### src/rtl/fb_pkg.sv
// fb_pkg: frame-buffer geometry, pixel format, blitter state encoding and
// the frame address helper shared by the frame-memory write producers.
package fb_pkg;

    localparam int SCREEN_W   = 640;
    localparam int SCREEN_H   = 480;
    localparam int ADDR_W     = 19;
    localparam int DATA_W     = 16;
    localparam int TRANSP_BIT = 15;

    typedef enum logic [1:0] {
        ST_IDLE  = 2'd0,
        ST_RUN   = 2'd1,
        ST_DRAIN = 2'd2,
        ST_DONE  = 2'd3
    } blit_state_t;

    // y*SCREEN_W + x for the 640-wide frame, built as (y<<9)+(y<<7)+x so
    // that no multiplier is inferred.
    function automatic logic [ADDR_W-1:0] frame_addr(input logic [10:0] y,
                                                     input logic [10:0] x);
        logic [ADDR_W-1:0] yw;
        yw = ADDR_W'(y);
        return (yw << 9) + (yw << 7) + ADDR_W'(x);
    endfunction

endpackage

### src/rtl/blit_skid_reg.sv
// blit_skid_reg: registered write-request stage with a single skid entry.
// The output register drives the arbiter directly; the skid entry catches
// the one ROM read that is already in flight when the arbiter stalls.
module blit_skid_reg #(
    parameter int AW = 19,
    parameter int DW = 16
) (
    input  logic          clk,
    input  logic          rstn,
    input  logic          in_valid,
    input  logic [AW-1:0] in_addr,
    input  logic [DW-1:0] in_data,
    input  logic          out_ready,
    output logic          out_valid,
    output logic [AW-1:0] out_addr,
    output logic [DW-1:0] out_data,
    output logic          room
);

    logic          skid_valid;
    logic [AW-1:0] skid_addr;
    logic [DW-1:0] skid_data;
    logic          out_free;

    // The output register is free when empty or being accepted this edge.
    assign out_free = !out_valid || out_ready;

    // A new read may be launched only when nothing is parked and the output
    // is moving; otherwise the read in flight would have nowhere to go.
    assign room = !skid_valid && out_free;

    // Output register advances from the skid entry first, then from the
    // pipeline; while stalled it holds and any arriving pixel is parked.
    always_ff @(posedge clk or negedge rstn) begin
        if (!rstn) begin
            out_valid  <= 1'b0;
            out_addr   <= '0;
            out_data   <= '0;
            skid_valid <= 1'b0;
            skid_addr  <= '0;
            skid_data  <= '0;
        end else if (out_free) begin
            if (skid_valid) begin
                out_valid  <= 1'b1;
                out_addr   <= skid_addr;
                out_data   <= skid_data;
                skid_valid <= in_valid;
                if (in_valid) begin
                    skid_addr <= in_addr;
                    skid_data <= in_data;
                end
            end else begin
                out_valid <= in_valid;
                if (in_valid) begin
                    out_addr <= in_addr;
                    out_data <= in_data;
                end
            end
        end else if (in_valid) begin
            skid_valid <= 1'b1;
            skid_addr  <= in_addr;
            skid_data  <= in_data;
        end
    end

endmodule

### src/rtl/tile_blitter.sv
// tile_blitter: copies one TILE_W x TILE_H tile from the tile ROM into the
// 640x480 frame memory at (pos_x, pos_y), skipping transparent and
// off-screen pixels and honouring arbiter back-pressure.
//
//   state    | meaning
//   ---------+------------------------------------------------------------
//   ST_IDLE  | waiting for start; request fields latched on accept
//   ST_RUN   | presenting ROM addresses for pixels 0..N-1 in row-major order
//   ST_DRAIN | all reads launched; waiting for the pipeline to empty
//   ST_DONE  | one-cycle done pulse, busy low
//
// Pipeline: address stage (src_addr) -> read stage (ROM data returns,
// transparency/clip filter) -> blit_skid_reg (registered dst_* outputs).
module tile_blitter
    import fb_pkg::*;
#(
    parameter int TILE_W = 32,
    parameter int TILE_H = 32
) (
    input  logic              clk,
    input  logic              rstn,
    input  logic              start,
    input  logic [7:0]        tile_id,
    input  logic [9:0]        pos_x,
    input  logic [9:0]        pos_y,
    output logic              busy,
    output logic              done,
    output logic [ADDR_W-1:0] src_addr,
    input  logic [DATA_W-1:0] src_data,
    output logic [ADDR_W-1:0] dst_addr,
    output logic [DATA_W-1:0] dst_data,
    output logic              dst_wr,
    input  logic              dst_ready
);

    localparam int N     = TILE_W * TILE_H;
    localparam int COL_W = $clog2(TILE_W);
    localparam int ROW_W = $clog2(TILE_H);
    localparam int PIX_W = COL_W + ROW_W;

    blit_state_t       state_q, state_d;
    logic              accept;

    logic [7:0]        tile_q;
    logic [9:0]        pos_x_q;
    logic [9:0]        pos_y_q;
    logic [PIX_W-1:0]  pix_q;
    logic              a_valid_q;
    logic [ADDR_W-1:0] row_base_q;

    logic              rd_valid_q;
    logic [ADDR_W-1:0] rd_dst_q;
    logic              rd_clip_q;

    logic [COL_W-1:0]  col;
    logic [ROW_W-1:0]  row;
    logic [10:0]       x_sum;
    logic [10:0]       y_sum;
    logic              a_clip;
    logic [ADDR_W-1:0] a_dst;
    logic              last_pix;
    logic              end_of_row;
    logic              issue;
    logic              room;
    logic              wr_valid;

    assign col        = pix_q[COL_W-1:0];
    assign row        = pix_q[PIX_W-1:COL_W];
    assign last_pix   = (pix_q == PIX_W'(N - 1));
    assign end_of_row = (col == COL_W'(TILE_W - 1));

    // 11-bit sums: a 10-bit position plus a tile offset cannot wrap here.
    assign x_sum  = {1'b0, pos_x_q} + 11'(col);
    assign y_sum  = {1'b0, pos_y_q} + 11'(row);
    assign a_clip = (x_sum >= 11'(SCREEN_W)) || (y_sum >= 11'(SCREEN_H));
    assign a_dst  = row_base_q + ADDR_W'(pos_x_q) + ADDR_W'(col);

    // Tile base is tile_id*N; with N a power of two this is concatenation.
    assign src_addr = ADDR_W'({tile_q, pix_q});

    // The ROM samples src_addr every edge; a pixel counts as read only on
    // an edge where the output side can still absorb it.
    assign issue = a_valid_q && room;

    assign wr_valid = rd_valid_q && !rd_clip_q && !src_data[TRANSP_BIT];

    assign busy = (state_q == ST_RUN) || (state_q == ST_DRAIN);
    assign done = (state_q == ST_DONE);

    // State register.
    always_ff @(posedge clk or negedge rstn) begin
        if (!rstn) begin
            state_q <= ST_IDLE;
        end else begin
            state_q <= state_d;
        end
    end

    // Next-state logic and start acceptance.
    always_comb begin
        state_d = state_q;
        accept  = 1'b0;
        case (state_q)
            ST_IDLE: begin
                if (start) begin
                    accept  = 1'b1;
                    state_d = ST_RUN;
                end
            end
            ST_RUN: begin
                if (issue && last_pix) begin
                    state_d = ST_DRAIN;
                end
            end
            ST_DRAIN: begin
                if (!rd_valid_q && room) begin
                    state_d = ST_DONE;
                end
            end
            ST_DONE: begin
                state_d = ST_IDLE;
            end
            default: begin
                state_d = ST_IDLE;
            end
        endcase
    end

    // Address stage: request latch, pixel walk and incremental row base.
    always_ff @(posedge clk or negedge rstn) begin
        if (!rstn) begin
            tile_q     <= '0;
            pos_x_q    <= '0;
            pos_y_q    <= '0;
            pix_q      <= '0;
            a_valid_q  <= 1'b0;
            row_base_q <= '0;
        end else if (accept) begin
            tile_q     <= tile_id;
            pos_x_q    <= pos_x;
            pos_y_q    <= pos_y;
            pix_q      <= '0;
            a_valid_q  <= 1'b1;
            row_base_q <= frame_addr({1'b0, pos_y}, 11'd0);
        end else if (issue) begin
            pix_q <= pix_q + 1'b1;
            if (last_pix) begin
                a_valid_q <= 1'b0;
            end
            if (end_of_row) begin
                row_base_q <= row_base_q + ADDR_W'(SCREEN_W);
            end
        end
    end

    // Read stage: destination and clip flag travel alongside the ROM read.
    always_ff @(posedge clk or negedge rstn) begin
        if (!rstn) begin
            rd_valid_q <= 1'b0;
            rd_dst_q   <= '0;
            rd_clip_q  <= 1'b0;
        end else begin
            rd_valid_q <= issue;
            if (issue) begin
                rd_dst_q  <= a_dst;
                rd_clip_q <= a_clip;
            end
        end
    end

    blit_skid_reg #(
        .AW (ADDR_W),
        .DW (DATA_W)
    ) u_skid (
        .clk       (clk),
        .rstn      (rstn),
        .in_valid  (wr_valid),
        .in_addr   (rd_dst_q),
        .in_data   (src_data),
        .out_ready (dst_ready),
        .out_valid (dst_wr),
        .out_addr  (dst_addr),
        .out_data  (dst_data),
        .room      (room)
    );

endmodule

### config.mk
export PLATFORM = asap7
export DESIGN_NAME = tile_blitter
export DESIGN_NICKNAME = d
export VERILOG_FILES = /design/src/rtl/fb_pkg.sv /design/src/rtl/blit_skid_reg.sv /design/src/rtl/tile_blitter.sv
export SDC_FILE = /design/constraint.sdc
export NUM_CORES = 1
export LEC_CHECK = 0
export BUFFER_PORTS_ARGS = -buffer_cell BUFx2_ASAP7_75t_R
export CAP_MARGIN = 10
export CORE_MARGIN = 1.2
export CORE_UTILIZATION = 41
export CORNER = TC
export DETAILED_ROUTE_END_ITERATION = 8
export PLACE_DENSITY_LB_ADDON = 0.15
export SLEW_MARGIN = 20
export SYNTH_ARGS = -nofsm -noshare
export SYNTH_HDL_FRONTEND = slang
export SYNTH_SLANG_ARGS = --single-unit
### constraint.sdc
# times in ps, capacitances in fF
create_clock -name clk -period 440 [get_ports clk]
set_clock_uncertainty 15 [all_clocks]
set_input_delay 22 -clock clk [delete_from_list [all_inputs] [get_ports clk]]
set_output_delay 22 -clock clk [all_outputs]
set_load 2 [all_outputs]
Word-level counts from Yosys, hierarchy flattened
Index checks and enable logic that the tools add are counted.
{"block": "op_classes", "order_cmp": 2, "mux": 28, "reduce_logical": 24, "add_sub_neg": 7, "n_eq_ne": 9}
{"op": "$mux 19", "n": 8}
{"op": "$mux 16", "n": 5}
{"op": "$add 10x5->11", "n": 2}
{"op": "$mux 10", "n": 2}
{"op": "$add 19x10->19", "n": 1}
{"op": "$add 19x10->19 const B", "n": 1}
{"op": "$add 19x17->19", "n": 1}
{"op": "$add 19x5->19", "n": 1}
{"op": "$ge 11x10->1 const B", "n": 1}
{"op": "$ge 11x9->1 const B", "n": 1}
{"op": "$add 10x1->10 const B", "n": 1}
{"op": "$eq 10x10->1 const B", "n": 1}
{"op": "$reduce_bool 2->1", "n": 5}
{"op": "$mux 1", "n": 9}
{"op": "$pmux 2 s4", "n": 1}
{"op": "$logic_and 1x1->1", "n": 6}
{"op": "$mux 2", "n": 3}
{"op": "$ne 2x1->1 const B", "n": 3}
{"op": "$reduce_and 2->1", "n": 3}
{"op": "$eq 5x5->1 const B", "n": 1}
{"op": "$logic_not 1->1", "n": 5}
{"op": "$eq 2x2->1 const B", "n": 2}
{"op": "$logic_or 1x1->1", "n": 3}
{"op": "$reduce_and 3->1", "n": 1}
{"op": "other kinds (3)", "n": 3}
{"block": "word_totals", "output_inout_bits": 57, "register_bits": 153}

Logic depth before layout (Yosys ltp)
Gate-level depths: netlist (run 1).
{"block": "logic_depth", "depth_word": 7, "depth_mapped": 11, "depth_no_buf": 11}

Cells and area by module
Synthesis (run 1) repeated with hierarchy kept, for this count alone.
{"block": "unflattened", "hier_cells": 804, "area_unflattened_um2": 117.500}
{"mod": "tile_blitter", "cells_per_inst": 488, "instances": 1, "seq_area_each_um2": 28.052, "area_per_inst_um2": 68.016}
{"mod": "blit_skid_reg", "cells_per_inst": 316, "instances": 1, "seq_area_each_um2": 27.294, "area_per_inst_um2": 49.485}

Worst setup path before layout (run 1)
Ideal clock, no wire load.
{"block": "synth_timing", "path_type": "reg2reg", "startpoint": "reg pos_x_q[1]", "endpoint": "reg rd_dst_q[15]", "period_less_slack_ps": 439.9, "setup_time_ps": 8.5, "stages_incl_launch_ff": 12, "path_slack_ps": 0.1, "arrival_ps": 416.3, "required_time_ps": 416.5, "path_cell_list": "DFFASRHQNx1 > XOR2x2 > NAND2x1 > INVx1 > FAx1 > OR3x1 > AO21x1 > OA211x2 > OA211x2 > OA22x2 > OR4x1 > OA211x2"}
{"block": "synth_between", "elab_chain_cells": 2}
{"item": "start: declaration", "line": "tile_blitter.sv:45", "rtl": "logic [9:0] pos_x_q;"}
{"item": "start signal: assignment", "line": "tile_blitter.sv:140", "rtl": "pos_x_q <= pos_x;"}
{"item": "$add 19x10->19", "line": "tile_blitter.sv:76", "rtl": "assign a_dst = row_base_q + ADDR_W'(pos_x_q) + ADDR_W'(col);"}
{"item": "$add 19x5->19", "line": "tile_blitter.sv:76"}
{"item": "end signal: assignment", "line": "tile_blitter.sv:165", "rtl": "rd_dst_q <= a_dst;"}
{"item": "end: declaration", "line": "tile_blitter.sv:52", "rtl": "logic [ADDR_W-1:0] rd_dst_q;"}
No other way between the ends.
A chain may end at the register's enable or synchronous reset.

Worst setup path after layout (run 1)
{"block": "layout_timing", "startpoint": "reg pix_q[1]", "endpoint": "reg rd_dst_q[15]"}
{"block": "layout_between", "elab_chain_cells": 1}
{"item": "start: declaration", "line": "tile_blitter.sv:47", "rtl": "logic [PIX_W-1:0] pix_q;"}
{"item": "start signal: assignment", "line": "tile_blitter.sv:146", "rtl": "pix_q <= pix_q + 1'b1;"}
{"item": "$add 19x5->19", "line": "tile_blitter.sv:76"}
No other way between the ends.

==> impl_metrics.py, run 1 <==
metrics = {
    "run_status": {
        "outcome": "finished, final reports clean",
    },
    "worst_setup_path": {
        "critPathRequiredTime_ps": 501,
        "critical_path_class": "flip-flop to flip-flop",
        "end_kind": "flip-flop",
        "crit_buf_inv": 1,
        "critical_path.max_stage_delay_ps": 63,
        "crit_top_cell": "OA211x2",
        "crit_path_max_fanout": 3,
        "path_delay_family": "compound AO/OA/AOI/OAI gates",
        "timing.rr.start": "pix_q[1]",
        "worstPathArrival_ps": 488,
        "timing.rr.end": "rd_dst_q[15]",
        "reg2reg_slack_ps": 12,
        "reg2regPathDepth": 11,
        "slowest_stage": "DFFASRHQNx1",
        "critPathLaunchType": "flip-flop",
        "cp_cell_sequence": "XOR2x2 -> NAND2x1 -> INVx2 -> FAx1 -> OR3x1 -> AO21x1 -> OA211x2 -> OA211x2 -> OA22x2 -> OR4x1 -> OA211x2",
    },
    "yosys": {
        "avgSynthCellArea_um2": 0.145,
        "yosysWarnings": 1,
        "ys_seq_elements": 146,
        "seq_area_frac_synth_pct": 47.8,
        "synthArstFlopShare_pct": 100,
        "synth.distinct_cells": 35,
        "synth_area_um2": 116,
        "netlist_instances": 797,
        "synth-main-ff-cell": "DFFASRHQNx1",
    },
    "global_route": {
        "grt_pass1_vias": 7816,
        "grt_overflow": 0,
        "grt_first_pass_wirelength_mm": 3.80,
        "grt_usage_pct": 7.87,
        "grt_max_degree": 55,
    },
    "power": {
        "switchingPower_mw": 0.737,
        "ir_worst_vdd_uv": 3370,
        "pwr-share-comb_pct": 46.0,
        "internal_power_mw": 1.37,
        "clkPwrFrac_pct": 16.9,
        "swShare_pct": 35.1,
        "power_density_mw_per_mm2": 13900,
        "p_seq_share_pct": 37.0,
        "power_mw": 2.10,
        "p_leak_nw": 108,
    },
    "placement": {
        "place.gp.congestion": 0.530,
        "dp_hpwl_mm": 1.63,
        "port_buffers": 103,
        "dp_slack_ps": 12.2,
        "placedCellCount": 1144,
    },
    "cts": {
        "numCtsBuffers": 17,
        "cts_tree": "done",
        "root_buffer": "BUFx4",
        "htreeDepth": 4,
        "clock_latency_ps": 85,
        "cts_max_path_buffers": 2,
        "clkTransAtPathRegs_ps": 16,
        "cts.sinks": 146,
    },
    "route": {
        "route.m3.wl_mm": 1.17,
        "first_pass_iters": 2,
        "drt_iter0_drc": 141,
        "viasPerCell": 6.25,
        "wl_per_cell_um": 1.73,
        "drc": 0,
        "m4_length_um": 142,
        "drt-total-wl_mm": 2.35,
        "wl_m2_um": 962,
        "drtAntennaViolNets": 0,
        "vias": 8456,
    },
    "min_path": {
        "worstHoldStart": "dst_ready",
        "whs_path_depth": 5,
        "hp-class": "input pin to flip-flop",
        "holdPathEnd": "u_skid.skid_valid",
    },
    "floorplan": {
        "fp.dieH_um": 19.2,
        "die_area_um2": 369,
        "start_util_pct": 42.0,
        "fp.dieW_um": 19.2,
        "ios": 105,
        "core-area_um2": 276,
        "row_count": 61,
    },
    "timing": {
        "final.setup.tns_ps": 0,
        "setup_violations": 0,
        "hold_viol_final": 0,
        "slew_headroom_pct": 62.5,
        "post-route-min-period_ps": 428,
        "rsz0062_at_grt": "no",
        "setup_ws_ps": 12.2,
        "drv_slew": 0,
        "max_freq_mhz": 2340,
        "worstMarginPinSlew_ps": 120,
        "fin_crit_sh_pct": 97.2,
    },
    "cells_and_area": {
        "regArea_um2": 55.3,
        "multi_input_area_um2": 52.7,
        "final_util_pct": 54.7,
        "area_growth_syn_to_layout_pct": 30.1,
        "insertedDiodeCount": 0,
        "fin_cells": 1352,
        "n_fill_cell": 1540,
        "final_net_count": 1268,
        "drive_above_1_share_pct": 42.9,
    },
    "run": {
        "maxCapViolations": 0,
    },
}
layout make-up:
class | instances | share of cell area [%]
clock inverters | 13 | 1.11
multi-input cells | 508 | 35.0
inverters | 91 | 2.67
clock buffers | 19 | 2.40
tie cells | 147 | 4.27
repair buffers | 306 | 15.5
well taps | 122 | 2.36
flip-flops and latches | 146 | 36.7
through the flow:
step | hold slack, ps | instance area [µm²]
after floorplan | -14.2 | 122
after detailed placement | 31.9 | 132
after global placement | 31.5 | 132
after CTS | 0.716 | 150
final | 3.87 | 151
after global routing | 2.43 | 151
cells in the mapped netlist, types with 22 or more instances:
cell         count  share of area (%)
AO21x1          93                7.0
DFFASRHQNx1    146                 48
NAND2x1         73                5.5
NOR2x1          46                3.5
AOI21x1         22                2.2
OR3x1           25                1.9
AND2x2          31                2.3
OA211x2         43                4.3
XNOR2x2         27                3.7
INVx1           90                3.4
OA21x2          39                3.4
BUFx2           48                3.0
cells in the final DEF, fill, tap and decap left out, types with 31 or more instances in the layout:
master,instances
TIEHIx1,146
OA211x2,43
NAND2x1,73
AO21x1,93
OA21x2,39
AND2x2,31
NOR2x1,46
INVx1,89
DFFASRHQNx1,146
BUFx2,275
what timing repair did:
action / CTS / global route
setup endpoints to repair: 0 / 1
setup buffers: 0 / 2
hold buffers: 171 / 1
hold endpoints to repair: 117 / 4
gates resized for setup: 0 / 1
worst max-delay path by stage:
stage                               to  startpoint  cells past startpoint  slack, ps
final                     rd_dst_q[15]    pix_q[1]                     11         12
after global routing      rd_dst_q[15]    pix_q[1]                     11          2
after CTS                 rd_dst_q[15]  pos_x_q[1]                     11          5
after detailed placement  rd_dst_q[15]  pos_x_q[1]                     11         12
after global placement    rd_dst_q[15]  pos_x_q[1]                     11         16
after floorplan           rd_dst_q[15]  pos_x_q[1]                     11        0.1
state kept, by name, indices dropped and copies added, names as in the netlist:
| register | cells |
|---|---|
| pos_x_q | 10 |
| u_skid.skid_valid | 1 |
| u_skid.out_data | 16 |
| u_skid.skid_addr | 19 |
| state_q | 2 |
| rd_dst_q | 19 |
| rd_clip_q | 1 |
| pos_y_q | 10 |
| u_skid.skid_data | 16 |
| rd_valid_q | 1 |
| pix_q | 10 |
| a_valid_q | 1 |
| tile_q | 8 |
| row_base_q | 12 |
| u_skid.out_valid | 1 |
| u_skid.out_addr | 19 |
kinds of logic (layout without fill, tap and decap cells):
group,Yosys count,after routing,synth area share (%)
simple gates,227,227,17.3
compound gates,228,228,20.8
flops,146,146,47.8
other cells,2,147,0.0755
xor+xnor,44,44,6.12
fa+ha+maj,9,9,1.21
buf+inv,141,429,6.66
worst reg2reg max path, stage by stage, from the launching register on:
cell and delay [ps]:
DFFASRHQNx1 63, XOR2x2 41, NAND2x1 13, INVx2 12
FAx1 26, OR3x1 38, AO21x1 21, OA211x2 42
OA211x2 37, OA22x2 33, OR4x1 39, OA211x2 38
per-layer routing:
layer	vias up	part of all wire (%)	track usage (%)
M7	-	0	0
M6	0	0	0
M3	347	50	16.1
M5	0	3.1	2.16
M4	71	6.1	2.03
M1	3318	-	-
M2	4720	41	18.2
power by group through the flow:
stage / clock [mW] / sequential (mW) / combinational (mW)
floorplan: 0 / 0.760 / 0.750
global placement: 0 / 0.787 / 0.897
detailed placement: 0 / 0.789 / 0.901
CTS: 0.362 / 0.779 / 0.965
global route: 0.373 / 0.791 / 1.02
finish: 0.356 / 0.779 / 0.968
Power figures use the tool's default switching activity.
==> run 2: changes to the inputs <==
- ABC_CLOCK_PERIOD_IN_PS: not set -> 440
- CORE_UTILIZATION: 41 -> 53
- REMOVE_ABC_BUFFERS: not set -> 1
==> run 2 against run 1 <==
Die area down 20%. First-iteration DRC count up 19%. Worst hold slack worse by 0.061 ps. Critical endpoint unchanged. Largest cell class unchanged. Highest routed layer unchanged.
==> impl_metrics.py, run 2 (same netlist as run 1, synthesis figures left out) <==
metrics = {
    "route": {
        "viasPerCell": 6.42,
        "wl_per_cell_um": 1.70,
        "route.m3.wl_mm": 1.13,
        "first_pass_iters": 4,
        "drt_iter0_drc": 168,
        "drtAntennaViolNets": 0,
        "wl_m2_um": 889,
        "drt-total-wl_mm": 2.26,
        "m4_length_um": 161,
        "vias": 8524,
        "drc": 0,
    },
    "min_path": {
        "hp-class": "input pin to flip-flop",
        "whs_path_depth": 4,
    },
    "placement": {
        "dp_slack_ps": 12.3,
        "placedCellCount": 1126,
        "placed_area_um2": 131,
        "port_buffers": 103,
        "dp_hpwl_mm": 1.48,
        "place.gp.congestion": 0.557,
    },
    "worst_setup_path": {
        "timing.rr.start": "pix_q[1]",
        "critical_path.max_stage_delay_ps": 63,
        "cp_num_cells": 11,
        "crit_path_max_fanout": 3,
        "endpoint": "rd_dst_q[15]",
        "worstPathArrival_ps": 488,
        "cp_cell_sequence": "XOR2x2 -> NAND2x1 -> INVx2 -> FAx1 -> OR3x1 -> AO21x1 -> OA211x2 -> OA211x2 -> OA22x2 -> OR4x1 -> OA211x2",
        "startpoint": "pix_q[1]",
        "crit_top_cell": "OA211x2",
        "reg2reg_slack_ps": 12,
        "path_delay_family": "compound AO/OA/AOI/OAI gates",
        "slowest_stage": "DFFASRHQNx1",
        "timing.rr.end": "rd_dst_q[15]",
        "critPathRequiredTime_ps": 500,
        "reg2regPathDepth": 11,
        "end_kind": "flip-flop",
        "critPathLaunchType": "flip-flop",
        "critical_path_class": "flip-flop to flip-flop",
        "crit_buf_inv": 1,
    },
    "cells_and_area": {
        "layout_common_cells": "BUFx2, DFFASRHQNx1, TIEHIx1, AO21x1, INVx1",
        "layout_commonest_cell": "BUFx2",
        "regArea_um2": 55.3,
        "multi_input_area_um2": 52.7,
        "fin_area_um2": 149,
        "top_regs": "rd_dst_q: 19 flops, u_skid.out_addr: 19 flops, u_skid.skid_addr: 19 flops",
        "fin_cells": 1328,
        "drive_above_1_share_pct": 42.5,
        "n_fill_cell": 1167,
        "insertedDiodeCount": 0,
        "area_growth_syn_to_layout_pct": 28.9,
        "final_util_pct": 69.7,
        "final_net_count": 1258,
    },
    "power": {
        "power_mw": 2.11,
        "ir_worst_vdd_uv": 4050,
        "p_leak_nw": 107,
        "power_density_mw_per_mm2": 14100,
    },
    "timing": {
        "setup_violations": 0,
        "worst_hold_slack_ps": 3.81,
        "max_freq_mhz": 2340,
        "slew_headroom_pct": 45.8,
        "drv_slew": 0,
        "setup_ws_ps": 12.0,
        "hold_viol_final": 0,
        "final.setup.tns_ps": 0,
        "worstMarginPinSlew_ps": 173,
        "rsz0062_at_grt": "no",
        "post-route-min-period_ps": 428,
        "fin_crit_sh_pct": 97.3,
    },
    "global_route": {
        "grt_overflow": 0,
        "grt_first_pass_wirelength_mm": 3.74,
        "grt_max_degree": 75,
        "grt_pass1_vias": 7894,
        "grt_usage_pct": 9.43,
    },
    "floorplan": {
        "fp.dieW_um": 17.2,
        "die_area_um2": 295,
        "start_util_pct": 54.1,
        "core-area_um2": 214,
        "fp.dieH_um": 17.2,
        "row_count": 54,
        "ios": 105,
    },
    "run_status": {
        "outcome": "finished, final reports clean",
    },
    "cts": {
        "clkTransAtPathRegs_ps": 16,
        "htreeDepth": 4,
        "root_buffer": "BUFx4",
        "cts_tree": "done",
        "cts.sinks": 146,
        "cts_max_path_buffers": 2,
        "numCtsBuffers": 17,
        "clock_latency_ps": 84,
    },
    "run": {
        "maxCapViolations": 0,
    },
}
run 2: power breakdown:
group          leakage, nW  switching (mW)  internal, mW  total [mW]
registers             26.2           0.141         0.642       0.783
logic                 73.4           0.420         0.531       0.951
clock network         7.46           0.160         0.214       0.374
run 2: final cells by class:
class                      instances  area share [%]
tie                              147            4.30
inverter                          91            2.69
clock inverter                     9           0.683
timing repair buffer             296            14.9
tap                              108            2.11
sequential                       146            37.1
multi-input combinational        508            35.3
clock buffer                      23            2.95
run 2: tightest hold or removal path, cell delays in order:
cell    delay (ps)
BUFx2           15
BUFx2           19
AND3x1          33
AO21x1          25
run 2: how the worst min path moves through the flow:
stage	endpoint	slack [ps]	from
after global routing	a_valid_q	1	start
after floorplan	a_valid_q	-14	rstn
after CTS	row_base_q[8]	1	pos_y[1]
after detailed placement	pos_x_q[3]	32	pos_x[3]
after global placement	pos_x_q[9]	32	pos_x[9]
final	a_valid_q	4	start
run 2: metal layers:
layer | vias up | share of wire, % | global-route usage [%]
M6 | 0 | 0 | 0
M2 | 4719 | 39 | 22.2
M1 | 3298 | - | -
M3 | 423 | 50 | 18.9
M5 | 0 | 3.5 | 2.98
M7 | - | 0 | 0
M4 | 84 | 7.1 | 2.11
run 2: repair_timing:
action	4_1_cts	5_1_grt
hold buffers	168	1
endpoints found under the setup margin	0	1
setup buffers	0	1
endpoints found under the hold margin	145	8
==> run 3: changes to the inputs <==
- GPL_ROUTABILITY_DRIVEN: not set -> 0
- REMOVE_ABC_BUFFERS: 1 -> not set
==> run 3 against run 2 <==
Register-to-register slack is essentially flat. Final cell count fell by 0.15%. Critical path depth unchanged. Highest routed layer unchanged. Critical path type unchanged. Sequential power about the same.
==> impl_metrics.py, run 3 (same netlist as run 1, synthesis figures left out) <==
metrics = {
    "worst_setup_path": {
        "critical_path_class": "flip-flop to flip-flop",
        "slowest_stage": "DFFASRHQNx1",
        "critPathLaunchType": "flip-flop",
        "cp_cell_sequence": "XOR2x2 -> NAND2x1 -> INVx1 -> FAx1 -> OA21x2 -> OR3x1 -> OA211x2 -> OA211x2 -> OA22x2 -> OR4x1 -> OA211x2",
        "end_kind": "flip-flop",
        "worstPathArrival_ps": 487,
        "timing.rr.end": "rd_dst_q[15]",
        "crit_top_cell": "OA211x2",
        "reg2regPathDepth": 11,
        "path_delay_family": "compound AO/OA/AOI/OAI gates",
        "critical_path.max_stage_delay_ps": 63,
        "startpoint": "pix_q[1]",
        "reg2reg_slack_ps": 13,
        "cp_num_cells": 11,
        "endpoint": "rd_dst_q[15]",
        "crit_path_max_fanout": 3,
        "critPathRequiredTime_ps": 500,
        "crit_buf_inv": 1,
        "timing.rr.start": "pix_q[1]",
    },
    "cts": {
        "numCtsBuffers": 17,
        "cts_max_path_buffers": 2,
        "clock_latency_ps": 85,
        "cts_tree": "done",
        "cts.sinks": 146,
        "root_buffer": "BUFx4",
        "htreeDepth": 4,
        "clkTransAtPathRegs_ps": 15,
    },
    "placement": {
        "placedCellCount": 1126,
        "placed_area_um2": 131,
        "port_buffers": 103,
        "dp_hpwl_mm": 1.50,
        "dp_slack_ps": 13.7,
    },
    "route": {
        "drc": 0,
        "wl_per_cell_um": 1.68,
        "first_pass_iters": 4,
        "drt-total-wl_mm": 2.22,
        "drtAntennaViolNets": 0,
        "vias": 8452,
        "viasPerCell": 6.37,
        "drt_iter0_drc": 189,
    },
    "cells_and_area": {
        "area_growth_syn_to_layout_pct": 28.5,
        "insertedDiodeCount": 0,
        "layout_commonest_cell": "BUFx2",
        "top_regs": "rd_dst_q: 19 flops, u_skid.out_addr: 19 flops, u_skid.skid_addr: 19 flops",
        "final_util_pct": 69.5,
        "final_net_count": 1258,
        "fin_cells": 1326,
        "n_fill_cell": 1138,
        "layout_common_cells": "BUFx2, DFFASRHQNx1, TIEHIx1, AO21x1, INVx1",
        "drive_above_1_share_pct": 42.3,
        "fin_area_um2": 149,
    },
    "floorplan": {
        "row_count": 54,
        "core-area_um2": 214,
        "start_util_pct": 54.1,
        "fp.dieH_um": 17.2,
        "ios": 105,
        "die_area_um2": 295,
        "fp.dieW_um": 17.2,
    },
    "timing": {
        "setup_ws_ps": 12.7,
        "post-route-min-period_ps": 427,
        "worstMarginPinSlew_ps": 131,
        "max_freq_mhz": 2340,
        "drv_slew": 0,
        "fin_crit_sh_pct": 97.1,
        "worst_hold_slack_ps": 2.85,
        "slew_headroom_pct": 58.9,
        "rsz0062_at_grt": "no",
        "hold_viol_final": 0,
        "setup_violations": 0,
        "final.setup.tns_ps": 0,
    },
    "run": {
        "maxCapViolations": 0,
    },
    "power": {
        "power_mw": 2.09,
        "p_leak_nw": 107,
        "ir_worst_vdd_uv": 4660,
        "power_density_mw_per_mm2": 14000,
    },
    "min_path": {
        "hp-class": "input pin to flip-flop",
        "worstHoldStart": "start",
    },
    "global_route": {
        "grt_max_degree": 73,
        "grt_pass1_vias": 8011,
        "grt_first_pass_wirelength_mm": 3.74,
        "grt_overflow": 0,
        "grt_usage_pct": 9.39,
    },
    "run_status": {
        "outcome": "finished, final reports clean",
    },
}
run 3: changes by cell type in the layout (fill, tap and decap cells not counted), sizes merged:
cell,previous run,this run
INV,99,98
CKINVDC,1,0
run 3: where the power goes:
group / total, mW / internal [mW] / leakage (nW) / switching (mW)
clock network: 0.357 / 0.206 / 6.99 / 0.151
registers: 0.785 / 0.643 / 26.2 / 0.142
logic: 0.944 / 0.529 / 73.5 / 0.415
run 3: timing repair:
action	4_1_cts	5_1_grt
setup buffers	0	1
hold endpoints to repair	139	0
hold buffers	169	0
setup endpoints to repair	0	1
run 3: cell type report:
type                       count  area [µm²]  share of cell area (%)
clock inverter                 7       0.583                   0.392
timing repair buffer         296        22.3                    15.0
inverter                      91        4.01                    2.69
sequential                   146        55.3                    37.2
tie                          147        6.43                    4.32
multi-input combinational    508        52.7                    35.4
tap                          108        3.15                    2.12
clock buffer                  23        4.30                    2.89
run 3: worst min path at each step:
stage,end,depth (start not counted)
after floorplan,a_valid_q,0
after global placement,pos_x_q[8],2
after detailed placement,pos_x_q[8],2
after CTS,state_q[0],5
after global routing,state_q[0],5
final,state_q[0],5
run 3: worst min-delay path: stages:
cell and delay, ps:
BUFx2 15, BUFx2 19, BUFx2 18, OA21x2 22, AO21x1 19
run 3: per-layer routing:
layer	GRT usage (%)	vias up	wire (µm)
M4	2.31	79	157
M6	0	0	0
M7	0	-	0
M1	-	3297	-
M2	21.5	4671	860
M3	19.5	405	1140
M5	2.55	0	66
